===== config.mk =====
export PLATFORM = asap7
export DESIGN_NAME = fetch_sequencer_flat
export DESIGN_NICKNAME = d
export VERILOG_FILES = /design/src/rtl/fetch_sequencer_if.sv /design/src/rtl/fetch_sequencer.sv /design/src/flat_wrapper.sv
export SDC_FILE = /design/constraint.sdc
export NUM_CORES = 1
export LEC_CHECK = 0
export ABC_AREA = 1
export BUFFER_PORTS_ARGS = -buffer_cell BUFx2_ASAP7_75t_R
export CORE_ASPECT_RATIO = 0.7
export CORE_MARGIN = 1.5
export CORE_UTILIZATION = 35
export CORNER = BC
export DETAILED_ROUTE_END_ITERATION = 7
export MAX_ROUTING_LAYER = M5
export PLACE_DENSITY_LB_ADDON = 0.15
export SLEW_MARGIN = 10
export SYNTH_ARGS = -nofsm -noshare
export SYNTH_HDL_FRONTEND = slang
export SYNTH_SLANG_ARGS = --single-unit

===== constraint.sdc =====
# times in ps, capacitances in fF
create_clock -name clk -period 172 [get_ports clk]
set_input_delay 34.4 -clock clk [delete_from_list [all_inputs] [get_ports clk]]
set_output_delay 34.4 -clock clk [all_outputs]
set_load 0.5 [all_outputs]

===== src/rtl/fetch_sequencer_if.sv =====
// Bus between the fetch sequencer and the decode/execute/IR side.
// The sequencer owns the master modport; the consumers own the slave modport.
interface fetch_sequencer_if #(
    parameter int unsigned ADDRESS_WIDTH = 3,
    parameter int unsigned CNT_WIDTH     = 8
);
    // feedback from the decode/execute stages
    logic                     halt;
    logic                     branch_taken;
    logic [ADDRESS_WIDTH-1:0] branch_target;
    logic                     stall;
    logic                     step;

    // sequencer outputs
    logic [ADDRESS_WIDTH-1:0] pc;
    logic                     ir_write;
    logic                     decode_en;
    logic                     exec_en;
    logic                     halted;
    logic [CNT_WIDTH-1:0]     retire_cnt;

    modport master (
        input  halt,
        input  branch_taken,
        input  branch_target,
        input  stall,
        input  step,
        output pc,
        output ir_write,
        output decode_en,
        output exec_en,
        output halted,
        output retire_cnt
    );

    modport slave (
        output halt,
        output branch_taken,
        output branch_target,
        output stall,
        output step,
        input  pc,
        input  ir_write,
        input  decode_en,
        input  exec_en,
        input  halted,
        input  retire_cnt
    );
endinterface


===== src/rtl/fetch_sequencer.sv =====
// Instruction fetch sequencer: holds the PC and walks every instruction
// through FETCH -> DECODE -> EXECUTE, with halt and branch feedback.
// Optional single-step mode: define FETCH_SEQ_SINGLE_STEP_EN to park in
// STEP_WAIT after each EXECUTE until a step pulse arrives.
module fetch_sequencer #(
    parameter int unsigned ADDRESS_WIDTH = 3,
    parameter int unsigned CNT_WIDTH     = 8
) (
    input  logic               clk,
    input  logic               rst_n,
    fetch_sequencer_if.master  bus
);

    localparam int unsigned AW = ADDRESS_WIDTH;
    localparam int unsigned CW = CNT_WIDTH;

    typedef enum logic [2:0] {
        S_BOOT      = 3'd0,
        S_FETCH     = 3'd1,
        S_DECODE    = 3'd2,
        S_EXECUTE   = 3'd3,
        S_HALTED    = 3'd4
`ifdef FETCH_SEQ_SINGLE_STEP_EN
        ,
        S_STEP_WAIT = 3'd5
`endif
    } state_e;

    state_e          state_q, state_d;
    logic [AW-1:0]   pc_q, pc_d;
    logic [CW-1:0]   retire_cnt_q, retire_cnt_d;
    logic            ir_write_q, ir_write_d;
    logic            decode_en_q, decode_en_d;
    logic            exec_en_q, exec_en_d;
    logic            halted_q, halted_d;

    // Branch targets are forced even; bit 0 is deliberately dropped.
    logic [AW-1:0]   branch_pc_c;
    logic            unused_c;

    assign branch_pc_c = {bus.branch_target[AW-1:1], 1'b0};
    assign unused_c    = ^{bus.step, bus.branch_target[0]};

    // State, PC, counter and registered strobes
    always_ff @(posedge clk) begin
        if (!rst_n) begin
            state_q      <= S_BOOT;
            pc_q         <= '0;
            retire_cnt_q <= '0;
            ir_write_q   <= 1'b0;
            decode_en_q  <= 1'b0;
            exec_en_q    <= 1'b0;
            halted_q     <= 1'b0;
        end else begin
            state_q      <= state_d;
            pc_q         <= pc_d;
            retire_cnt_q <= retire_cnt_d;
            ir_write_q   <= ir_write_d;
            decode_en_q  <= decode_en_d;
            exec_en_q    <= exec_en_d;
            halted_q     <= halted_d;
        end
    end

    // Next state, PC advance and retirement on EXECUTE exit
    always_comb begin
        state_d      = state_q;
        pc_d         = pc_q;
        retire_cnt_d = retire_cnt_q;
        unique case (state_q)
            S_BOOT:   state_d = S_FETCH;
            S_FETCH:  state_d = S_DECODE;
            S_DECODE: state_d = bus.halt ? S_HALTED : S_EXECUTE;
            S_EXECUTE: begin
                if (!bus.stall) begin
                    pc_d         = bus.branch_taken ? branch_pc_c : pc_q + AW'(2);
                    retire_cnt_d = retire_cnt_q + CW'(1);
`ifdef FETCH_SEQ_SINGLE_STEP_EN
                    state_d      = S_STEP_WAIT;
`else
                    state_d      = S_FETCH;
`endif
                end
            end
            S_HALTED: state_d = S_HALTED;
`ifdef FETCH_SEQ_SINGLE_STEP_EN
            S_STEP_WAIT: begin
                if (bus.step) begin
                    state_d = S_FETCH;
                end
            end
`endif
            default:  state_d = S_BOOT;
        endcase
    end

    // Strobes decoded from the next state so the registered copies track state_q
    always_comb begin
        ir_write_d  = 1'b0;
        decode_en_d = 1'b0;
        exec_en_d   = 1'b0;
        halted_d    = 1'b0;
        unique case (state_d)
            S_FETCH:   ir_write_d  = 1'b1;
            S_DECODE:  decode_en_d = 1'b1;
            S_EXECUTE: exec_en_d   = 1'b1;
            S_HALTED:  halted_d    = 1'b1;
            default:   ;
        endcase
    end

    assign bus.pc         = pc_q;
    assign bus.retire_cnt = retire_cnt_q;
    assign bus.ir_write   = ir_write_q;
    assign bus.decode_en  = decode_en_q;
    assign bus.exec_en    = exec_en_q;
    assign bus.halted     = halted_q;

endmodule


===== src/flat_wrapper.sv =====
// flat-port wrapper written by rule: the top's interface ports become plain ports
module fetch_sequencer_flat 
#(
    parameter int unsigned ADDRESS_WIDTH = 3,
    parameter int unsigned CNT_WIDTH     = 8
)
  (clk, rst_n, bus_halt, bus_branch_taken, bus_branch_target, bus_stall, bus_step, bus_pc, bus_ir_write, bus_decode_en, bus_exec_en, bus_halted, bus_retire_cnt);
  fetch_sequencer_if #(.ADDRESS_WIDTH(ADDRESS_WIDTH), .CNT_WIDTH(CNT_WIDTH)) bus_i ();
  input  logic clk;
  input  logic rst_n;
  input wire logic [$bits(bus_i.halt)-1:0] bus_halt;
  input wire logic [$bits(bus_i.branch_taken)-1:0] bus_branch_taken;
  input wire logic [$bits(bus_i.branch_target)-1:0] bus_branch_target;
  input wire logic [$bits(bus_i.stall)-1:0] bus_stall;
  input wire logic [$bits(bus_i.step)-1:0] bus_step;
  output wire logic [$bits(bus_i.pc)-1:0] bus_pc;
  output wire logic [$bits(bus_i.ir_write)-1:0] bus_ir_write;
  output wire logic [$bits(bus_i.decode_en)-1:0] bus_decode_en;
  output wire logic [$bits(bus_i.exec_en)-1:0] bus_exec_en;
  output wire logic [$bits(bus_i.halted)-1:0] bus_halted;
  output wire logic [$bits(bus_i.retire_cnt)-1:0] bus_retire_cnt;
  assign bus_i.halt = bus_halt;
  assign bus_i.branch_taken = bus_branch_taken;
  assign bus_i.branch_target = bus_branch_target;
  assign bus_i.stall = bus_stall;
  assign bus_i.step = bus_step;
  assign bus_pc = bus_i.pc;
  assign bus_ir_write = bus_i.ir_write;
  assign bus_decode_en = bus_i.decode_en;
  assign bus_exec_en = bus_i.exec_en;
  assign bus_halted = bus_i.halted;
  assign bus_retire_cnt = bus_i.retire_cnt;
  fetch_sequencer #(.ADDRESS_WIDTH(ADDRESS_WIDTH), .CNT_WIDTH(CNT_WIDTH)) u_core (.clk(clk), .rst_n(rst_n), .bus(bus_i));
endmodule

==> metrics.txt, run 1 <==
status complete, no violations; Max clock buf depth 2; core area 31.7 sq um; Simple-Gate Fraction of Synth Area 38.4%; Most common cell on crit path NOR2x2; post-CTS setup buffer count 0; initial core utilization 37.1%; unrepaired setup endpoints after global routing no; CP Capture Type flop; number of global-route vias before repair 711; startpoint types flop; post-synth cell types 21; Top Ports 24; final period utilization 91.6%; largest family of logic cells by synthesized area simple AND/OR/NAND/NOR gates; Die H 7.85 um; Worst-Margin Slew 42.7 ps; end of the critical path u_core.bus.retire_cnt[2]; layout net count 132; wire length on M3 72 um; endpoints failing setup 0; die area 77.9 sq um; Post-CTS Hold Buffers 0; Root Driver BUFx2; Flop pwr share 54.1%; CTS sink count 16; skew final 1.97 ps; fillers 185; CTS tree done; Switching Share 27.2%; post-synthesis compound-gate area fraction 11.6%; Worst R2R Path Depth 6; Rows 17; syn nets 108; ANT cells 0; drt total wl 177 um; top cell type's share of synthesized area 39.7%; CP cell instances NOR2x2 > INVx2 > NOR2x2 > NAND2x2 > OR2x2 > AND3x2; HPWL Detailed 153 um; syn avg cell area 0.119 sq um; top cells by area, synth DFFHQNx1 40%, NOR2x1 12%, INVx1 7.4%, NAND2x1 7.4%, OAI21x1 4.0%; reg-to-reg endpoint u_core.bus.retire_cnt[2]; power density cells 20,000 nW/um^2; combinational group share of total power 17.4%; Placer Congestion 0.504; Leak 8.54 nW; critical path launch point u_core.state_q[0]; Clock transition at path regs 20 ps; DRC Markers 0; final setup margin 14.4 ps; final std cells w/o fill 156; H-tree depth 1; crit-path leading delay family simple AND/OR/NAND/NOR gates; cell area after synthesis 11.8 sq um; cell taking the most area after synthesis DFFHQNx1; post-synthesis cell count 99; pin count of the biggest net entering global routing 12; Net Sw Power 0.0789 mW; internal power 0.211 mW; WP buf/inv 1; TritonCTS Buffers 3; hold slack 15.7 ps; DRT iter0 DRCs 18; clock power share 28.5%; vias per cell 4.72; Reg-to-Reg Start u_core.state_q[0]; PortBufs 20; Layout area overhead 23.2%; CP required 197 ps; grt total ovfl 0; adder-cell area share of the yosys netlist 0%; slew margin rel. 86.7%; routed length on M4 9 um; Fin Setup TNS 0 ps; max frequency 6.35 GHz; crit path max fanout 9; CTS resizes 0; Final ANT Viol Nets 0; CP max-delay cell DFFHQNx1; WP depth 6; worst min path class in -> reg; Die X 9.93 um; placed instance count 152; flop2flop setup slack 14 ps; DP Worst Slack 10.8 ps; first-pass GRT wire length 288 um; CP arrival 183 ps; peak supply drop 4.03 mV; WL/cell 1.13 um; Syn. warnings 1; maxcap violations 0; Power Total 0.290 mW; crit path time final 158 ps; later-pin clock latency in the skew report 32 ps; M2 wire length 85 um; share of layout cells above drive strength 1 34.4%; max-slew violation count 0; xor and xnor area share after synthesis 0%; flops & latches, synth 16; Final Hold Viols 0; drt pass-1 iters 2; worst setup path class reg -> reg; total track usage 3.91%; Seq/Total Area, Yosys 39.7%; via count 736; CP max stage delay 52 ps
power by group through the flow:
stage / clock network, mW / logic (mW) / registers, mW
floorplan: 0 / 0.0391 / 0.163
global route: 0.0890 / 0.0533 / 0.157
global placement: 0 / 0.0514 / 0.163
finish: 0.0827 / 0.0506 / 0.157
detailed placement: 0 / 0.0512 / 0.163
CTS: 0.0849 / 0.0514 / 0.157
how the worst min path moves through the flow:
stage / start / end / depth (start not counted) / slack (ps)
after floorplan: bus_branch_taken / u_core.bus.pc[1] / 2 / 37
after global placement: u_core.bus.retire_cnt[3] / u_core.bus.retire_cnt[3] / 1 / 40
after detailed placement: u_core.bus.retire_cnt[3] / u_core.bus.retire_cnt[3] / 1 / 40
after CTS: bus_branch_target[1] / u_core.bus.pc[1] / 3 / 15
after global routing: bus_branch_target[1] / u_core.bus.pc[1] / 3 / 15
final: bus_branch_target[1] / u_core.bus.pc[1] / 3 / 16
flip-flops by register name, summed over array words and instances (netlist names):
register and cells:
u_core.bus.retire_cnt 8, u_core.state_q 3, u_core.bus.pc 2, u_core.bus.decode_en 1, u_core.bus.exec_en 1, u_core.bus.ir_write 1
worst reg2reg max path: cells and delay by family, from the launching register on:
family | cells | stage delay (ps)
buf+inv | 1 | 9
flops | 1 | 52
simple gates | 5 | 90
cells by family after synthesis:
kind of cell,Yosys count
other,1
AO/OA/AOI/OAI,13
flip-flops,16
AND/OR/NAND/NOR,45
buffers and inverters,24
synth_stat cells:
cell,count
AND2x2,4
NAND3x1,2
INVx4,1
AND3x2,1
OAI21x1,4
NAND2x1,10
NOR2x2,3
NOR2x1,16
AOI21x1,2
TIELOx1,1
DFFHQNx1,16
OA21x2,2
BUFx2,2
INVx1,20
NAND2x2,3
AO21x1,4
OA211x2,1
NOR3x1,1
INVx2,1
AND3x1,4
OR2x2,1
layout by cell type, fill, tap and decap left out, drive strengths merged:
| cell | synthesis | final |
|---|---|---|
| OA21 | 2 | 2 |
| DFFHQN | 16 | 16 |
| OR2 | 1 | 1 |
| OAI21 | 4 | 4 |
| OA211 | 1 | 1 |
| AND2 | 4 | 4 |
| NAND3 | 2 | 2 |
| INV | 22 | 22 |
| NOR3 | 1 | 1 |
| NOR2 | 19 | 19 |
| BUF | 2 | 25 |
| AOI21 | 2 | 2 |
| AO21 | 4 | 4 |
| AND3 | 5 | 5 |
| TIELO | 1 | 1 |
| NAND2 | 13 | 13 |
per-stage QoR:
stage | cell area, sq um | util, %
2_1_floorplan | 11.8 | -
3_3_place_gp | 14.2 | 44.6
3_5_place_dp | 14.2 | 44.6
4_1_cts | 14.5 | 45.7
5_1_grt | 14.5 | 45.7
6_report | 14.5 | 45.7
layer usage:
metal | share of wire, % | vias to the layer above | global-route usage [%]
M1 | - | 338 | -
M2 | 48 | 357 | 6.37
M3 | 41 | 25 | 5.30
M4 | 5.1 | 16 | 1.76
M5 | 5.6 | 0 | 1.30
M6 | 0 | 0 | -
M7 | 0 | - | -
area by class of cell:
class | instances | area, sq um | area share, %
sequential | 16 | 4.67 | 32.2
clock buffer | 4 | 0.335 | 2.31
inverter | 22 | 1.02 | 7.04
tie | 1 | 0.0437 | 0.302
multi-input combinational | 58 | 5.89 | 40.6
timing repair buffer | 21 | 1.55 | 10.7
tap | 34 | 0.991 | 6.84
(Power assumes the default switching activity.)
==> run 2, diff against run 1 <==
GPL_TIMING_DRIVEN = 0   (was not set)
==> metrics.txt, run 2 (same netlist as run 1, synthesis figures left out) <==
core area 31.7 sq um; commonest non-fill, non-tap cell in the layout BUFx2; Final Hold Viols 0; final std cells w/o fill 157; Max clock buf depth 2; Worst-Margin Slew 44.0 ps; maxcap violations 0; max frequency 6.30 GHz; max-slew violation count 0; CTS resizes 0; Layout area overhead 23.7%; DRT iter0 DRCs 17; Placer Congestion 0.510; first-pass GRT wire length 320 um; unrepaired setup endpoints after global routing no; wire length on M3 73 um; post-CTS setup buffer count 0; M2 wire length 86 um; slew margin rel. 86.3%; share of layout cells above drive strength 1 35.0%; critical path launch point u_core.state_q[1]; via count 752; PortBufs 20; TritonCTS Buffers 3; Top Ports 24; drt total wl 181 um; pin count of the biggest net entering global routing 11; later-pin clock latency in the skew report 32 ps; endpoints failing setup 0; layout net count 133; crit path time final 159 ps; CP Capture Type flop; worst min path class in -> reg; Rows 17; Root Driver BUFx2; status complete, no violations; peak supply drop 4.72 mV; Post-CTS Hold Buffers 0; worst setup path class reg -> reg; Worst Hold Launch bus_branch_target[1]; most frequent cells in the layout 25 x BUFx2, 20 x INVx1, 16 x NOR2x1, 16 x DFFHQNx1, 10 x NAND2x1; CP required 197 ps; Worst R2R Path Depth 6; placed instance count 153; flop2flop setup slack 13 ps; CTS tree done; max FFs per register 8; ANT cells 0; vias per cell 4.79; startpoint types flop; crit path max fanout 9; CP arrival 184 ps; drt pass-1 iters 2; grt total ovfl 0; final period utilization 92.3%; Die X 9.93 um; Fin Setup TNS 0 ps; power density cells 20,000 nW/um^2; skew final 2.29 ps; HPWL Detailed 155 um; Leak 8.52 nW; Clock transition at path regs 21 ps; number of global-route vias before repair 778; Die H 7.85 um; end of the critical path u_core.bus.retire_cnt[2]; fillers 190; Final ANT Viol Nets 0; DRC Markers 0; die area 77.9 sq um; WL/cell 1.15 um; Reg-to-Reg Start u_core.state_q[1]; Power Total 0.290 mW; initial core utilization 37.1%; CTS sink count 16; reg-to-reg endpoint u_core.bus.retire_cnt[2]; routed length on M4 11 um; H-tree depth 1; total track usage 4.22%
run 2: critical path, cell delays in order (launching register included):
cell      delay, ps
DFFHQNx1         52
INVx4             9
NAND2x2          11
NOR2x2           24
NAND2x2          16
OR2x2            18
AND3x2           19
run 2: through the flow:
step,setup WS (ps),util (%),cell area [sq um],hold WS (ps)
after floorplan,18.1,-,11.8,37.3
after global placement,11.0,44.8,14.2,40.3
after detailed placement,11.5,44.8,14.2,40.9
after CTS,13.5,45.9,14.6,14.8
after global routing,9.33,45.9,14.6,15.2
final,13.3,45.9,14.6,15.6
run 2: worst min path at each step:
stage / to / depth (start not counted)
after CTS: u_core.bus.pc[1] / 3
after detailed placement: u_core.bus.retire_cnt[3] / 1
after global routing: u_core.bus.pc[1] / 3
after floorplan: u_core.bus.pc[1] / 2
after global placement: u_core.bus.retire_cnt[3] / 1
final: u_core.bus.pc[1] / 3
run 2: cell type report:
| cell class | count | area [sq um] | area share, % |
|---|---|---|---|
| well taps | 34 | 0.991 | 6.81 |
| multi-input cells | 58 | 5.89 | 40.5 |
| clock buffers | 4 | 0.335 | 2.30 |
| inverters | 22 | 1.02 | 7.01 |
| plain buffers | 2 | 0.146 | 1.00 |
| repair buffers | 20 | 1.46 | 10.0 |
| flip-flops and latches | 16 | 4.67 | 32.1 |
| tie cells | 1 | 0.0437 | 0.301 |
run 2: per-layer routing:
| layer | part of all wire, % | global-route usage (%) |
|---|---|---|
| M7 | 0 | - |
| M5 | 5.5 | 1.30 |
| M4 | 6.1 | 1.76 |
| M6 | 0 | - |
| M2 | 48 | 7.18 |
| M3 | 40 | 5.64 |
run 2: power by group:
part | internal (mW) | total [mW] | switching (mW)
clock network | 0.0376 | 0.0825 | 0.0449
registers | 0.151 | 0.157 | 0.00666
logic | 0.0230 | 0.0505 | 0.0275
==> run 3, diff against run 2 <==
CORE_ASPECT_RATIO = not set   (was 0.7)
==> metrics.txt, run 3 (same netlist as run 1, synthesis figures left out) <==
GR Util M2 6.37%; PortBufs 20; startpoint types flop; unrepaired setup endpoints after global routing no; Final ANT Viol Nets 0; Clock transition at path regs 20 ps; WL/cell 1.09 um; Final Hold Viols 0; number of global-route vias before repair 797; via count 755; HPWL Detailed 150 um; Die H 8.80 um; skew final 2.03 ps; Rows 21; later-pin clock latency in the skew report 32 ps; maxcap violations 0; Top Ports 24; Worst-Margin Slew 42.0 ps; pin count of the biggest net entering global routing 11; Fin Setup TNS 0 ps; flop2flop setup slack 16 ps; Max clock buf depth 2; status complete, no violations; M4 usage 1.33%; max frequency 6.42 GHz; routed length on M4 10 um; first-pass GRT wire length 311 um; Power Total 0.275 mW; Root Driver BUFx2; Leak 8.43 nW; final period utilization 90.5%; initial core utilization 35.9%; peak supply drop 6.40 mV; share of layout cells above drive strength 1 34.4%; die area 77.4 sq um; TritonCTS Buffers 3; total track usage 4.08%; commonest non-fill, non-tap cell in the layout BUFx2; H-tree depth 1; wire length on M3 81 um; M3 usage 5.95%; CTS sink count 16; CTS resizes 0; crit path time final 156 ps; max-slew violation count 0; CTS tree done; CP required 198 ps; post-CTS setup buffer count 0; endpoints failing setup 0; power density cells 18,700 nW/um^2; Post-CTS Hold Buffers 0; max FFs per register 8; most frequent cells in the layout 25 x BUFx2, 20 x INVx1, 16 x NOR2x1, 16 x DFFHQNx1, 10 x NAND2x1; crit path max fanout 9; layout net count 133; CP Capture Type flop; grt total ovfl 0; drt total wl 179 um; vias per cell 4.60; DRT iter0 DRCs 4; fillers 190; DP Worst Slack 11.2 ps; core area 32.8 sq um; worst setup path class reg -> reg; CP arrival 182 ps; drt pass-1 iters 2; DRC Markers 0; Layout area overhead 24.7%; M2 wire length 75 um; worst min path class in -> reg; ANT cells 0; Top Usage Layer GRT M2; slew margin rel. 86.9%; Placer Congestion 0.549; final setup margin 16.3 ps; Die X 8.80 um
[run 3: cell types whose count changed in the layout (fill, tap and decap cells not counted)]
cell and change:
BUFx4f -1
[run 3: area by class of cell]
| class | instances | area, sq um | area share, % |
|---|---|---|---|
| Multi-Input combinational cell | 58 | 5.89 | 40.2 |
| Buffer | 2 | 0.146 | 0.994 |
| Tap cell | 42 | 1.22 | 8.35 |
| Clock buffer | 3 | 0.219 | 1.49 |
| Tie cell | 1 | 0.0437 | 0.298 |
| Sequential cell | 16 | 4.67 | 31.8 |
| Inverter | 22 | 1.02 | 6.96 |
| Timing Repair Buffer | 20 | 1.46 | 9.94 |
[run 3: per-layer routing]
metal	share of wire, %	vias to the layer above
M1	-	339
M2	42	371
M3	45	27
M4	5.6	18
M5	6.7	0
M6	0	0
M7	0	-
[run 3: final timing paths]
| kind | from | to | cells past startpoint |
|---|---|---|---|
| max | u_core.state_q[0] | u_core.bus.retire_cnt[2] | 6 |
| max reg2reg | u_core.state_q[0] | u_core.bus.retire_cnt[2] | 6 |
| min | bus_branch_target[1] | u_core.bus.pc[1] | 3 |
| min reg2reg | u_core.bus.retire_cnt[3] | u_core.bus.retire_cnt[3] | 1 |
[run 3: per-stage QoR]
| step | instances | hold slack (ps) | area [sq um] | utilization (%) |
|---|---|---|---|---|
| finish | 164 | 17.1 | 14.7 | 44.8 |
| floorplan | 99 | 37.3 | 11.8 | - |
| global route | 164 | 16.5 | 14.7 | 44.8 |
| global placement | 161 | 40.4 | 14.4 | 44.1 |
| CTS | 164 | 16.3 | 14.7 | 44.8 |
| detailed placement | 161 | 40.7 | 14.4 | 44.1 |
[run 3: worst max-delay path: stages (launching register included)]
cell and delay [ps]:
DFFHQNx1 52, NOR2x2 15, INVx2 9, NOR2x2 20, NAND2x2 16, OR2x2 18, AND3x2 19
[run 3: where the power goes]
group | switching [mW] | internal, mW | leakage, nW
Sequential | 0.00671 | 0.151 | 2.62
Combinational | 0.0274 | 0.0230 | 5.68
Clock | 0.0427 | 0.0238 | 0.130
Total | 0.0769 | 0.198 | 8.43
